<file path="src/rtl/rs_add_station.sv">
// Add/sub reservation station: buffers issued ops, resolves ROB-tag operands from the CDB, dispatches ready ops.
// Optional build macro RS_AGE_ORDER_EN: oldest-ready dispatch; otherwise lowest-index-ready dispatch.
module rs_add_station #(
  parameter int DEPTH  = 3,
  parameter int DATA_W = 16,
  parameter int TAG_W  = 3,
  parameter int FUNC_W = 4
) (
  input  logic                       clk1,
  input  logic                       rst,
  input  logic                       flush,
  input  logic                       iss_valid,
  output logic                       iss_ready,
  input  logic                       iss_rs1b,
  input  logic [DATA_W-1:0]          iss_rs1,
  input  logic                       iss_rs2b,
  input  logic [DATA_W-1:0]          iss_rs2,
  input  logic [TAG_W-1:0]           iss_rob_ind,
  input  logic [FUNC_W-1:0]          iss_func,
  input  logic                       cdb_valid,
  input  logic [TAG_W-1:0]           cdb_tag,
  input  logic [DATA_W-1:0]          cdb_data,
  output logic                       disp_valid,
  input  logic                       disp_ready,
  output logic [DATA_W-1:0]          disp_a,
  output logic [DATA_W-1:0]          disp_b,
  output logic [FUNC_W-1:0]          disp_func,
  output logic [TAG_W-1:0]           disp_rob_ind,
  output logic [$clog2(DEPTH+1)-1:0] occ,
  output logic                       func_err
);

  localparam int OCC_W = $clog2(DEPTH + 1);
  localparam int IDX_W = (DEPTH > 1) ? $clog2(DEPTH) : 1;
  localparam logic [OCC_W-1:0]  DEPTH_C  = OCC_W'(DEPTH);
  localparam logic [FUNC_W-1:0] FUNC_ADD = FUNC_W'(0);
  localparam logic [FUNC_W-1:0] FUNC_SUB = FUNC_W'(1);

  // Entry state: control bits carry reset, operand payloads do not.
  logic [DEPTH-1:0]  ent_vld;
  logic [DEPTH-1:0]  ent_rdy1;
  logic [DEPTH-1:0]  ent_rdy2;
  logic [DEPTH-1:0]  ent_disp_ok;
  logic [DATA_W-1:0] ent_op1  [DEPTH];
  logic [DATA_W-1:0] ent_op2  [DEPTH];
  logic [FUNC_W-1:0] ent_func [DEPTH];
  logic [TAG_W-1:0]  ent_rob  [DEPTH];
`ifdef RS_AGE_ORDER_EN
  logic [OCC_W-1:0]  ent_age  [DEPTH];
  logic [OCC_W-1:0]  best_age;
`endif

  logic [OCC_W-1:0]  occ_p1;
  logic              func_err_p1;
  logic              sel_lock_p1;
  logic [IDX_W-1:0]  sel_idx_p1;

  logic              func_ok;
  logic              accept;
  logic              dispatch;
  logic [IDX_W-1:0]  free_idx;
  logic              pick_found;
  logic [IDX_W-1:0]  pick_idx;
  logic              in1_rdy;
  logic              in2_rdy;
  logic [DATA_W-1:0] in1_val;
  logic [DATA_W-1:0] in2_val;
  logic [DEPTH-1:0]  snoop1;
  logic [DEPTH-1:0]  snoop2;

  assign func_ok   = (iss_func == FUNC_ADD) || (iss_func == FUNC_SUB);
  assign iss_ready = (occ_p1 < DEPTH_C);
  assign accept    = iss_valid & iss_ready & func_ok & ~flush;
  assign dispatch  = pick_found & disp_ready;
  assign occ       = occ_p1;
  assign func_err  = func_err_p1;

  // Incoming operands: a tag being broadcast this very cycle is captured as a value.
  always_comb begin
    in1_rdy = iss_rs1b;
    in1_val = iss_rs1;
    if (!iss_rs1b && cdb_valid && (cdb_tag == iss_rs1[TAG_W-1:0])) begin
      in1_rdy = 1'b1;
      in1_val = cdb_data;
    end
    in2_rdy = iss_rs2b;
    in2_val = iss_rs2;
    if (!iss_rs2b && cdb_valid && (cdb_tag == iss_rs2[TAG_W-1:0])) begin
      in2_rdy = 1'b1;
      in2_val = cdb_data;
    end
  end

  always_comb begin
    snoop1      = '0;
    snoop2      = '0;
    ent_disp_ok = '0;
    free_idx    = '0;
    for (int i = 0; i < DEPTH; i++) begin
      snoop1[i] = cdb_valid & ent_vld[i] & ~ent_rdy1[i] & (ent_op1[i][TAG_W-1:0] == cdb_tag);
      snoop2[i] = cdb_valid & ent_vld[i] & ~ent_rdy2[i] & (ent_op2[i][TAG_W-1:0] == cdb_tag);
      ent_disp_ok[i] = ent_vld[i] & ent_rdy1[i] & ent_rdy2[i];
    end
    for (int i = DEPTH - 1; i >= 0; i--) begin
      if (!ent_vld[i]) free_idx = IDX_W'(i);
    end
  end

  // Dispatch select works from registered state only; a stalled offer stays locked.
  always_comb begin
    pick_found = 1'b0;
    pick_idx   = '0;
`ifdef RS_AGE_ORDER_EN
    best_age   = '0;
    for (int i = 0; i < DEPTH; i++) begin
      if (ent_disp_ok[i] && (!pick_found || (ent_age[i] < best_age))) begin
        pick_found = 1'b1;
        pick_idx   = IDX_W'(i);
        best_age   = ent_age[i];
      end
    end
`else
    for (int i = DEPTH - 1; i >= 0; i--) begin
      if (ent_disp_ok[i]) begin
        pick_found = 1'b1;
        pick_idx   = IDX_W'(i);
      end
    end
`endif
    if (sel_lock_p1) begin
      pick_found = ent_disp_ok[sel_idx_p1];
      pick_idx   = sel_idx_p1;
    end
  end

  always_comb begin
    disp_valid   = pick_found;
    disp_a       = '0;
    disp_b       = '0;
    disp_func    = '0;
    disp_rob_ind = '0;
    if (pick_found) begin
      disp_a       = ent_op1[pick_idx];
      disp_b       = ent_op2[pick_idx];
      disp_func    = ent_func[pick_idx];
      disp_rob_ind = ent_rob[pick_idx];
    end
  end

  // Control state boundary: validity, readiness, ages, occupancy, lock, error pulse.
  always_ff @(posedge clk1 or posedge rst) begin
    if (rst) begin
      ent_vld     <= '0;
      ent_rdy1    <= '0;
      ent_rdy2    <= '0;
      occ_p1      <= '0;
      func_err_p1 <= 1'b0;
      sel_lock_p1 <= 1'b0;
      sel_idx_p1  <= '0;
`ifdef RS_AGE_ORDER_EN
      for (int i = 0; i < DEPTH; i++) ent_age[i] <= '0;
`endif
    end else begin
      func_err_p1 <= iss_valid & iss_ready & ~func_ok;
      if (flush) begin
        ent_vld     <= '0;
        occ_p1      <= '0;
        sel_lock_p1 <= 1'b0;
      end else begin
        ent_rdy1 <= ent_rdy1 | snoop1;
        ent_rdy2 <= ent_rdy2 | snoop2;
`ifdef RS_AGE_ORDER_EN
        for (int i = 0; i < DEPTH; i++) begin
          if (dispatch && ent_vld[i] && (ent_age[i] > ent_age[pick_idx]))
            ent_age[i] <= ent_age[i] - 1'b1;
        end
`endif
        if (dispatch) ent_vld[pick_idx] <= 1'b0;
        if (accept) begin
          ent_vld[free_idx]  <= 1'b1;
          ent_rdy1[free_idx] <= in1_rdy;
          ent_rdy2[free_idx] <= in2_rdy;
`ifdef RS_AGE_ORDER_EN
          ent_age[free_idx]  <= occ_p1 - OCC_W'(dispatch);
`endif
        end
        occ_p1      <= occ_p1 + OCC_W'(accept) - OCC_W'(dispatch);
        sel_lock_p1 <= pick_found & ~disp_ready;
        sel_idx_p1  <= pick_idx;
      end
    end
  end

  // Payload boundary: operand values/tags, opcode and destination index.
  always_ff @(posedge clk1) begin
    for (int i = 0; i < DEPTH; i++) begin
      if (snoop1[i]) ent_op1[i] <= cdb_data;
      if (snoop2[i]) ent_op2[i] <= cdb_data;
    end
    if (accept) begin
      ent_op1[free_idx]  <= in1_val;
      ent_op2[free_idx]  <= in2_val;
      ent_func[free_idx] <= iss_func;
      ent_rob[free_idx]  <= iss_rob_ind;
    end
  end

endmodule

</file>
<file path="config.mk">
export PLATFORM = asap7
export DESIGN_NAME = rs_add_station
export DESIGN_NICKNAME = d
export VERILOG_FILES = /design/src/rtl/rs_add_station.sv
export SDC_FILE = /design/constraint.sdc
export NUM_CORES = 1
export LEC_CHECK = 0
export BUFFER_PORTS_ARGS = -buffer_cell BUFx2_ASAP7_75t_R
export CAP_MARGIN = 20
export CORE_ASPECT_RATIO = 1.4
export CORE_MARGIN = 1
export CORE_UTILIZATION = 52
export CORNER = WC
export CTS_CLUSTER_SIZE = 16
export DETAILED_ROUTE_END_ITERATION = 8
export PLACE_DENSITY = 0.78
export REMOVE_ABC_BUFFERS = 1
export SETUP_SLACK_MARGIN = 40.0
export SYNTH_ARGS = -nofsm -noshare
export SYNTH_HDL_FRONTEND = slang
export SYNTH_SLANG_ARGS = --single-unit
</file>
<file path="constraint.sdc">
# times in ps, capacitances in fF
create_clock -name clk1 -period 610 [get_ports clk1]
set_clock_uncertainty 20 [all_clocks]
set_input_delay 152.5 -clock clk1 [delete_from_list [all_inputs] [get_ports clk1]]
set_output_delay 152.5 -clock clk1 [all_outputs]
set_load 1 [all_outputs]
</file>
==> impl_metrics.env, run 1 <==
export IMPL_top_usage_layer="M3"
export IMPL_root_buffer="BUFx4"
export IMPL_grt_use_m2_pct=23.74
export IMPL_layout_commonest_cell="DFFHQNx1"
export IMPL_drive_gt1_share_pct=47.77
export IMPL_p_leak_uw=1.613
export IMPL_arrival_ps=561
export IMPL_worst_path_largest_cell_delay_ps=97
export IMPL_insertedDiodeCount=0
export IMPL_antenna_left=0
export IMPL_hold_viol=0
export IMPL_synth_comb_area_leader="compound AO/OA/AOI/OAI gates"
export IMPL_yosysTopAreaCell="DFFHQNx1"
export IMPL_grt_pass1_wl_mm=3.763
export IMPL_numClockSinks=132
export IMPL_drv_cap=0
export IMPL_area_delta_synth_final_pct=19.66
export IMPL_ys_top_cells_by_area="DFFHQNx1 34%, AO222x2 17%, NAND2x1 6.5%"
export IMPL_reg2reg_depth=6
export IMPL_wire_per_inst_um=2.581
export IMPL_avgViaCountPerCell=7.992
export IMPL_finalNetCount=905
export IMPL_worstHoldPathType="in -> reg"
export IMPL_cts_tree="done"
export IMPL_synthesis_area_um2=98.95
export IMPL_ys_ff_latch=132
export IMPL_worstMarginPinSlew_ps=208.5
export IMPL_worst_path_max_fanout=6
export IMPL_dp_final_hpwl_mm=1.678
export IMPL_drc=0
export IMPL_gr_usage_m4_pct=3.632
export IMPL_hold_worst_slack_ps=33.57
export IMPL_first_pass_iters=4
export IMPL_hold_path_depth=2
export IMPL_slowest_stage="DFFASRHQNx1"
export IMPL_io_buffers=109
export IMPL_synth_compound_area_share_pct=27.32
export IMPL_ys_seq_area_share_pct=40.22
export IMPL_start_util_pct=52.61
export IMPL_cts_made_buffers=17
export IMPL_slew_headroom_pct=34.84
export IMPL_criticalPathCategory="reg -> out"
export IMPL_design_area_um2=118.4
export IMPL_clk_path_buf_depth=2
export IMPL_violations="setup timing"
export IMPL_grt_max_degree=34
export IMPL_io_pins=110
export IMPL_coreArea_um2=188.1
export IMPL_synth_adder_area_share_pct=0
export IMPL_via_count=7768
export IMPL_place_gp_congestion=0.5878
export IMPL_end_kind="output port"
export IMPL_setup_viol=40
export IMPL_vdd_drop_max_uv=1795
export IMPL_rows=60
export IMPL_drv_slew=0
export IMPL_drt_total_wl_mm=2.509
export IMPL_globalRouteTotalUtil_pct=12.04
export IMPL_fin_ws_ps=-123.5
export IMPL_die_h_um=18.32
export IMPL_critPathRequiredTime_ps=438
export IMPL_max_freq_ghz=1.363
export IMPL_syn_avg_cell_area_um2=0.1390
export IMPL_drt_initial_drc_count=291
export IMPL_grt_overflow_total=0
export IMPL_cts_htree_levels=4
export IMPL_fp_dieW_um=13.66
export IMPL_clk_pin_slew_ps=23
export IMPL_synth_cells=712
export IMPL_p_per_area_nw_per_um2=4986
export IMPL_critPathLaunchType="register"
export IMPL_placed_area_um2=108.6
export IMPL_netlist_area_leader_share_pct=34.48
export IMPL_use_m3_pct=26.17
export IMPL_synth_simple_area_share_pct=18.21
export IMPL_status="finished, violations left"
export IMPL_yosys_warnings=3
export IMPL_tns_ps=-4702
export IMPL_fin_crit_ps=733.5
export IMPL_fin_crit_sh_pct=120.2
export IMPL_layout_common_cells="117 x DFFHQNx1, 112 x INVx1, 98 x BUFx2"
export IMPL_die_area_um2=250.2
export IMPL_synth_xor_area_share_pct=4.214
export IMPL_crit_chain="OR3x1, AND3x1, AOI21x1, BUFx3, BUFx12f, NAND2x1, AO32x1, AND2x2, BUFx2"
export IMPL_rsz0062_at_grt="yes"
export IMPL_yosysUniqueCellTypes=32
export IMPL_worstSkewPairLatency_ps=125
export IMPL_grt_pass1_vias=7339
export IMPL_cts_hold_buf=0
-- final cells by class --
type	instances	area (um2)
tap	120	3.499
sequential	132	39.80
tie	15	0.6561
inverter	112	4.899
clock inverter	9	0.9331
timing repair buffer	151	13.47
clock buffer	23	4.972
fill	936	69.68
multi-input combinational	410	50.17
-- synthesized netlist by cell type, drive strengths merged --
| library cell | number |
|---|---|
| AO21 | 25 |
| NAND3 | 1 |
| OR3 | 8 |
| AOI211 | 1 |
| AO32 | 32 |
| NOR2 | 37 |
| DFFHQN | 117 |
| OR2 | 10 |
| OAI21 | 8 |
| AND4 | 2 |
| INV | 112 |
| AND2 | 47 |
| TIEHI | 1 |
| AO222 | 96 |
| OA21 | 9 |
| XNOR2 | 8 |
| XOR2 | 18 |
| OR4 | 1 |
| OA211 | 8 |
| DFFASRHQN | 15 |
| AND5 | 8 |
| BUF | 57 |
| AO22 | 1 |
| NAND2 | 74 |
| AOI21 | 10 |
| AND3 | 6 |
-- where the power goes --
part	switching (uW)	internal [uW]	leakage (uW)	total [uW]
Sequential	19.1	234	0.360	253
Combinational	37.5	66.4	1.13	105
Clock	90.2	142	0.120	232
Total	147	442	1.61	590
-- through the flow --
| step | total power (uW) | util [%] | setup WS [ps] | cells |
|---|---|---|---|---|
| CTS | 585.9 | 62.23 | -120.9 | 969 |
| finish | 590.3 | 62.95 | -123.5 | 972 |
| detailed placement | 356.7 | 57.72 | -8.133 | 926 |
| global placement | 354.4 | 57.72 | -3.078 | 926 |
| floorplan | 333.4 | - | -227.9 | 669 |
| global route | 602.2 | 62.95 | -140.3 | 972 |
-- flip-flops by register name, summed over array words and instances, names as in the netlist --
name,count
ent_func,12
ent_op1,48
ent_op2,48
ent_rdy1,3
ent_rdy2,3
ent_rob,9
ent_vld,3
func_err,1
occ,2
sel_idx_p1,2
sel_lock_p1,1
-- routing by layer --
metal | vias up | wire (um)
M1 | 2813 | -
M3 | 654 | 1311
M4 | 124 | 301
M7 | - | 3
M2 | 4173 | 749
M6 | 2 | 0
M5 | 2 | 142
-- cell families after synthesis --
family                 after synthesis
XOR/XNOR                            26
other                                1
flip-flops                         132
AND/OR/NAND/NOR                    194
AO/OA/AOI/OAI                      190
buffers and inverters              169
-- timing repair --
action / CTS / global route
setup endpoints to repair: 40 / 40
pin swaps: 21 / 20
setup buffers: 8 / 1
cloned: 3 / 2
resized for setup: 52 / 27
-- critical path: cells and delay by family (launching register included) --
family / cells / cell delay (ps)
buf+inv: 3 / 115
compound gates: 2 / 82
flops: 1 / 97
simple gates: 4 / 140
-- worst paths after layout --
check | from | to | slack (ps)
setup reg to reg | occ[0] | ent_rdy1[1] | 101
hold reg to reg | ent_func[0][2] | ent_func[0][2] | 61
max in group asynchronous | rst | ent_vld[0] | 459
hold / removal | iss_valid | func_err | 34
min in group asynchronous | rst | occ[1] | 60
setup / recovery | ent_rdy2[0] | disp_a[14] | -123
Note: power is estimated with default switching activity, not from simulation.
==> inputs of run 2 (changes only) <==
- CELL_PAD_IN_SITES_DETAIL_PLACEMENT: not set -> 1
- CELL_PAD_IN_SITES_GLOBAL_PLACEMENT: not set -> 1
- CORE_MARGIN: 1 -> 1.2
- CORE_UTILIZATION: 52 -> 42
- PLACE_DENSITY: 0.78 -> not set
- PLACE_DENSITY_LB_ADDON: not set -> 0.1
- SKIP_LAST_GASP: not set -> 1
==> run 2 against run 1 <==
Compared with the run above: fmax hardly changed; critical path depth stayed put; combinational power hardly changed; utilization is 11 points lower; setup slack better by 0.44 ps; the flow still finishes with violations (setup timing); largest power group is now the clock network.
==> impl_metrics.env, run 2 (synthesis gave the netlist of run 1 again) <==
export IMPL_status="finished, violations left"
export IMPL_violations="setup timing"
export IMPL_dp_final_hpwl_mm=1.880
export IMPL_grt_max_degree=26
export IMPL_placed_cells=942
export IMPL_drive_gt1_share_pct=46.57
export IMPL_arrival_ps=561
export IMPL_drt_total_wl_mm=2.795
export IMPL_coreArea_um2=230.0
export IMPL_numClockSinks=132
export IMPL_avgViaCountPerCell=7.713
export IMPL_cts_tree="done"
export IMPL_n_fill_cell=1512
export IMPL_fin_crit_ps=733.1
export IMPL_place_gp_congestion=0.5545
export IMPL_setup_viol=40
export IMPL_wl_m4_um=207
export IMPL_drc=0
export IMPL_design_area_um2=118.6
export IMPL_min_from="iss_valid"
export IMPL_io_pins=110
export IMPL_wl_m3_mm=1.504
export IMPL_timing_critical_path_buf_inv=3
export IMPL_worstMarginPinSlew_ps=204.9
export IMPL_grt_overflow_total=0
export IMPL_p_leak_uw=1.598
export IMPL_hold_path_depth=2
export IMPL_cts_made_buffers=17
export IMPL_layout_commonest_cell="BUFx2"
export IMPL_root_buffer="BUFx4"
export IMPL_fp_dieW_um=15.37
export IMPL_slew_headroom_pct=35.97
export IMPL_clk_pin_slew_ps=23
export IMPL_seq_area_um2=39.80
export IMPL_hold_worst_slack_ps=33.44
export IMPL_slowest_stage="DFFASRHQNx1"
export IMPL_fin_ws_ps=-123.1
export IMPL_fin_crit_sh_pct=120.2
export IMPL_wire_per_inst_um=2.815
export IMPL_stdcell_count=993
export IMPL_multiInputGateArea_um2=49.30
export IMPL_clk_path_buf_depth=2
export IMPL_io_buffers=109
export IMPL_grt_pass1_wl_mm=4.166
export IMPL_worst_path_max_fanout=12
export IMPL_p_per_area_nw_per_um2=5128
export IMPL_worst_path_largest_cell_delay_ps=97
export IMPL_reg_top3="ent_op1 (48), ent_op2 (48), ent_func (12)"
export IMPL_rows=66
export IMPL_rsz0062_at_grt="yes"
export IMPL_max_freq_ghz=1.364
export IMPL_whs_endpoint="func_err"
export IMPL_path_delay_family="simple AND/OR/NAND/NOR gates"
export IMPL_hold_viol=0
export IMPL_end_kind="output port"
export IMPL_first_pass_iters=4
export IMPL_place_ws_ps=0.9112
export IMPL_tns_ps=-4647
export IMPL_critPathLaunchType="register"
export IMPL_drv_cap=0
export IMPL_die_h_um=20.56
export IMPL_die_area_um2=316.1
export IMPL_criticalPathCategory="reg -> out"
export IMPL_critPathRequiredTime_ps=438
export IMPL_placed_area_um2=109.4
export IMPL_via_count=7659
export IMPL_insertedDiodeCount=0
export IMPL_wl_m2_um=981
export IMPL_r2r_slack_ps=70
export IMPL_globalRouteTotalUtil_pct=10.73
export IMPL_worstSkewPairLatency_ps=124
export IMPL_drv_slew=0
export IMPL_drt_initial_drc_count=185
export IMPL_r2r_start="ent_vld[1]"
export IMPL_reg2reg_to="occ[1]"
export IMPL_worstHoldPathType="in -> reg"
export IMPL_grt_pass1_vias=7550
export IMPL_reg2reg_depth=10
export IMPL_cts_hold_buf=0
export IMPL_vdd_drop_max_uv=2136
export IMPL_layout_common_cells="132 x BUFx2, 117 x DFFHQNx1, 112 x INVx1"
export IMPL_cts_htree_levels=4
export IMPL_start_util_pct=43.03
export IMPL_area_delta_synth_final_pct=19.88
export IMPL_antenna_left=0
export IMPL_crit_chain="OR3x1, AND3x1, AOI21x1, BUFx3, BUFx12f, NAND2x1, AO32x1, AND2x2, BUFx2"
export IMPL_finalNetCount=914
run 2: cell types whose count changed in the layout (fill, tap and decap cells not counted):
cell	before	now
INVx6	3	1
BUFx6f	10	9
BUFx3	35	11
BUFx4	1	3
BUFx12f	6	5
BUFx4f	2	4
NAND2x2	15	0
NAND2x1	59	74
INVx5	5	2
BUFx2	98	132
BUFx24	2	4
run 2: layout make-up:
cell class	count	area share (%)
inverter	112	4.130
clock inverter	4	0.3319
timing repair buffer	160	11.41
multi-input combinational	410	41.56
tie	15	0.5531
tap	132	3.245
sequential	132	33.55
clock buffer	28	5.224
run 2: repair_timing:
| item | in CTS | in global routing |
|---|---|---|
| cloned | 4 | 0 |
| pin swaps | 5 | 2 |
| endpoints found under the setup margin | 40 | 40 |
| setup buffers | 12 | 3 |
| gates resized for setup | 17 | 2 |
run 2: how the worst max path moves through the flow:
stage	cells after the start	slack, ps	startpoint	endpoint
floorplan	6	-228	ent_vld[0]	disp_a[0]
global placement	8	4	ent_vld[0]	disp_b[6]
detailed placement	7	0.9	iss_func[1]	ent_op2[2][11]
CTS	9	-127	ent_vld[0]	disp_b[13]
global route	9	-141	ent_rdy1[1]	disp_a[15]
finish	9	-123	ent_vld[0]	disp_a[1]
run 2: power by group:
part	switching (uW)	leakage, uW	internal [uW]
combinational	37.5	1.10	64.1
sequential	16.8	0.360	234
clock	84.7	0.136	170
total	139	1.60	468
run 2: routing by layer:
layer | vias to the layer above | GRT usage [%] | part of all wire, %
M1 | 2831 | - | -
M2 | 4264 | 21.92 | 35
M3 | 457 | 24.06 | 54
M4 | 107 | 2.574 | 7.4
M5 | 0 | 2.893 | 3.6
M6 | 0 | 0 | 0
M7 | - | 0 | 0
run 2: stage by stage:
stage / total power, uW / utilization [%]
detailed placement: 357.3 / 47.55
CTS: 610.5 / 51.42
finish: 608.3 / 51.58
floorplan: 333.4 / -
global route: 623.7 / 51.58
global placement: 355.5 / 47.55
==> inputs of run 3 (changes only) <==
- GPL_TIMING_DRIVEN: not set -> 0
- SLEW_MARGIN: not set -> 20
==> run 3 against run 2 <==
Compared with the run above: fmax is 0.49% lower; worst hold slack worse by 2.5 ps; register-to-register slack worse by 7 ps; flip-flop and latch count stayed put; via count is 3.1% higher; the flow still finishes with violations (setup timing); critical path depth is 1 lower; largest cell class unchanged; global-route usage is 0.27 points higher; wire length is 2.3% higher; sequential share of layout area is 0.94 points lower; clock-buffer cell count is 2 lower; final cell count is 1.7% higher.
==> impl_metrics.env, run 3 (synthesis gave the netlist of run 1 again) <==
export IMPL_drive_gt1_share_pct=48.18
export IMPL_reg2reg_to="ent_rdy1[2]"
export IMPL_min_from="iss_valid"
export IMPL_worst_path_max_fanout=8
export IMPL_die_h_um=20.56
export IMPL_cts_hold_buf=0
export IMPL_worst_path_largest_cell_delay_ps=97
export IMPL_critPathRequiredTime_ps=438
export IMPL_place_ws_ps=-175.4
export IMPL_avgViaCountPerCell=7.822
export IMPL_cts_tree="done"
export IMPL_timing_critical_path_buf_inv=2
export IMPL_drv_cap=0
export IMPL_power_uw=608.3
export IMPL_via_count=7900
export IMPL_arrival_ps=564
export IMPL_worstSkewPairLatency_ps=126
export IMPL_p_per_area_nw_per_um2=4984
export IMPL_slew_headroom_pct=34.98
export IMPL_io_buffers=109
export IMPL_p_leak_uw=1.745
export IMPL_setup_viol=40
export IMPL_vdd_drop_max_uv=1773
export IMPL_fp_dieW_um=15.37
export IMPL_cts_made_buffers=17
export IMPL_fin_crit_sh_pct=120.8
export IMPL_path_delay_family="simple AND/OR/NAND/NOR gates"
export IMPL_critPathLaunchType="register"
export IMPL_insertedDiodeCount=0
export IMPL_crit_chain="OR3x1, BUFx3, AND4x1, AO21x2, AND2x4, AO32x1, AND2x2, BUFx2"
export IMPL_drc=0
export IMPL_r2r_start="occ[0]"
export IMPL_drt_total_wl_mm=2.859
export IMPL_grt_max_degree=18
export IMPL_hold_worst_slack_ps=30.90
export IMPL_numClockSinks=132
export IMPL_finalNetCount=932
export IMPL_worstHoldPathType="in -> reg"
export IMPL_n_fill_cell=1524
export IMPL_layout_common_cells="117 x DFFHQNx1, 111 x INVx1, 96 x AO222x2, 96 x BUFx2, 74 x NAND2x1"
export IMPL_cts_htree_levels=4
export IMPL_area_delta_synth_final_pct=23.34
export IMPL_grt_pass1_wl_mm=4.251
export IMPL_globalRouteTotalUtil_pct=11.00
export IMPL_dp_final_hpwl_mm=1.931
export IMPL_hold_viol=0
export IMPL_reg_top3="ent_op1 (48), ent_op2 (48), ent_func (12)"
export IMPL_end_kind="output port"
export IMPL_status="finished, violations left"
export IMPL_slowest_stage="DFFASRHQNx1"
export IMPL_first_pass_iters=4
export IMPL_layout_commonest_cell="DFFHQNx1"
export IMPL_rows=66
export IMPL_rsz0062_at_grt="yes"
export IMPL_reg2reg_depth=8
export IMPL_criticalPathCategory="reg -> out"
export IMPL_worstMarginPinSlew_ps=208.1
export IMPL_whs_endpoint="func_err"
export IMPL_fin_ws_ps=-126.7
export IMPL_grt_overflow_total=0
export IMPL_io_pins=110
export IMPL_drt_initial_drc_count=166
export IMPL_clk_pin_slew_ps=23
export IMPL_clk_path_buf_depth=2
export IMPL_grt_pass1_vias=7518
export IMPL_violations="setup timing"
export IMPL_wire_per_inst_um=2.831
export IMPL_start_util_pct=43.03
export IMPL_hold_path_depth=2
export IMPL_tns_ps=-4729
export IMPL_place_gp_congestion=0.5562
export IMPL_drv_slew=0
export IMPL_r2r_slack_ps=63
export IMPL_antenna_left=0
export IMPL_coreArea_um2=230.0
export IMPL_die_area_um2=316.1
export IMPL_fin_crit_ps=736.7
export IMPL_max_freq_ghz=1.357
export IMPL_root_buffer="BUFx4"
run 3: changes by cell type in the layout (fill, tap and decap cells not counted), moves of 2 or more:
| cell | before | now |
|---|---|---|
| AND2x6 | 0 | 2 |
| BUFx4 | 3 | 1 |
| AO21x2 | 5 | 8 |
| BUFx3 | 11 | 45 |
| BUFx4f | 4 | 9 |
| AO21x1 | 20 | 17 |
| BUFx12f | 5 | 7 |
| INVx3 | 1 | 3 |
| BUFx2 | 132 | 96 |
| BUFx6f | 9 | 19 |
| INVx5 | 2 | 0 |
run 3: through the flow:
step                util [%]  cell area [um2]  std cells
floorplan                  -            94.58        669
global placement       46.25            106.4        910
detailed placement     48.02            110.4        942
CTS                    52.80            121.4       1006
global route           53.07            122.0       1010
finish                 53.07            122.0       1010
run 3: worst max-delay path by stage:
stage	slack [ps]	depth (start not counted)	end	from
2_1_floorplan	-228	6	disp_a[0]	ent_vld[0]
3_3_place_gp	-462	7	disp_a[1]	ent_vld[0]
3_5_place_dp	-175	7	disp_a[1]	ent_vld[1]
4_1_cts	-130	8	disp_a[1]	ent_vld[0]
5_1_grt	-148	10	disp_a[12]	ent_vld[0]
6_report	-127	8	disp_a[12]	ent_vld[0]
run 3: power by group:
part           switching [uW]  internal (uW)
Combinational            37.3           64.8
Clock                    85.4            169
Sequential               16.6            234
Total                     139            467
run 3: area by class of cell:
class | count | area (um2) | area share [%]
tap | 132 | 3.849 | 3.154
timing repair buffer | 175 | 16.48 | 13.50
sequential | 132 | 39.80 | 32.61
inverter | 112 | 4.913 | 4.026
clock buffer | 26 | 6.051 | 4.958
multi-input combinational | 413 | 49.85 | 40.84
clock inverter | 5 | 0.4520 | 0.3703
tie | 15 | 0.6561 | 0.5376
run 3: routing by layer:
metal / up-vias / track usage [%] / wire length (um)
M3: 543 / 23.08 / 1452
M2: 4379 / 23.74 / 1061
M7: - / 0 / 0
M1: 2869 / - / -
M5: 0 / 3.575 / 113
M4: 109 / 2.815 / 232
M6: 0 / 0 / 0
run 3: what timing repair did:
action,4_1_cts,5_1_grt
endpoints found under the hold margin,0,0
pin swaps,39,29
resized for setup,58,10
endpoints found under the setup margin,72,40
setup buffers,30,3
cloned,3,1
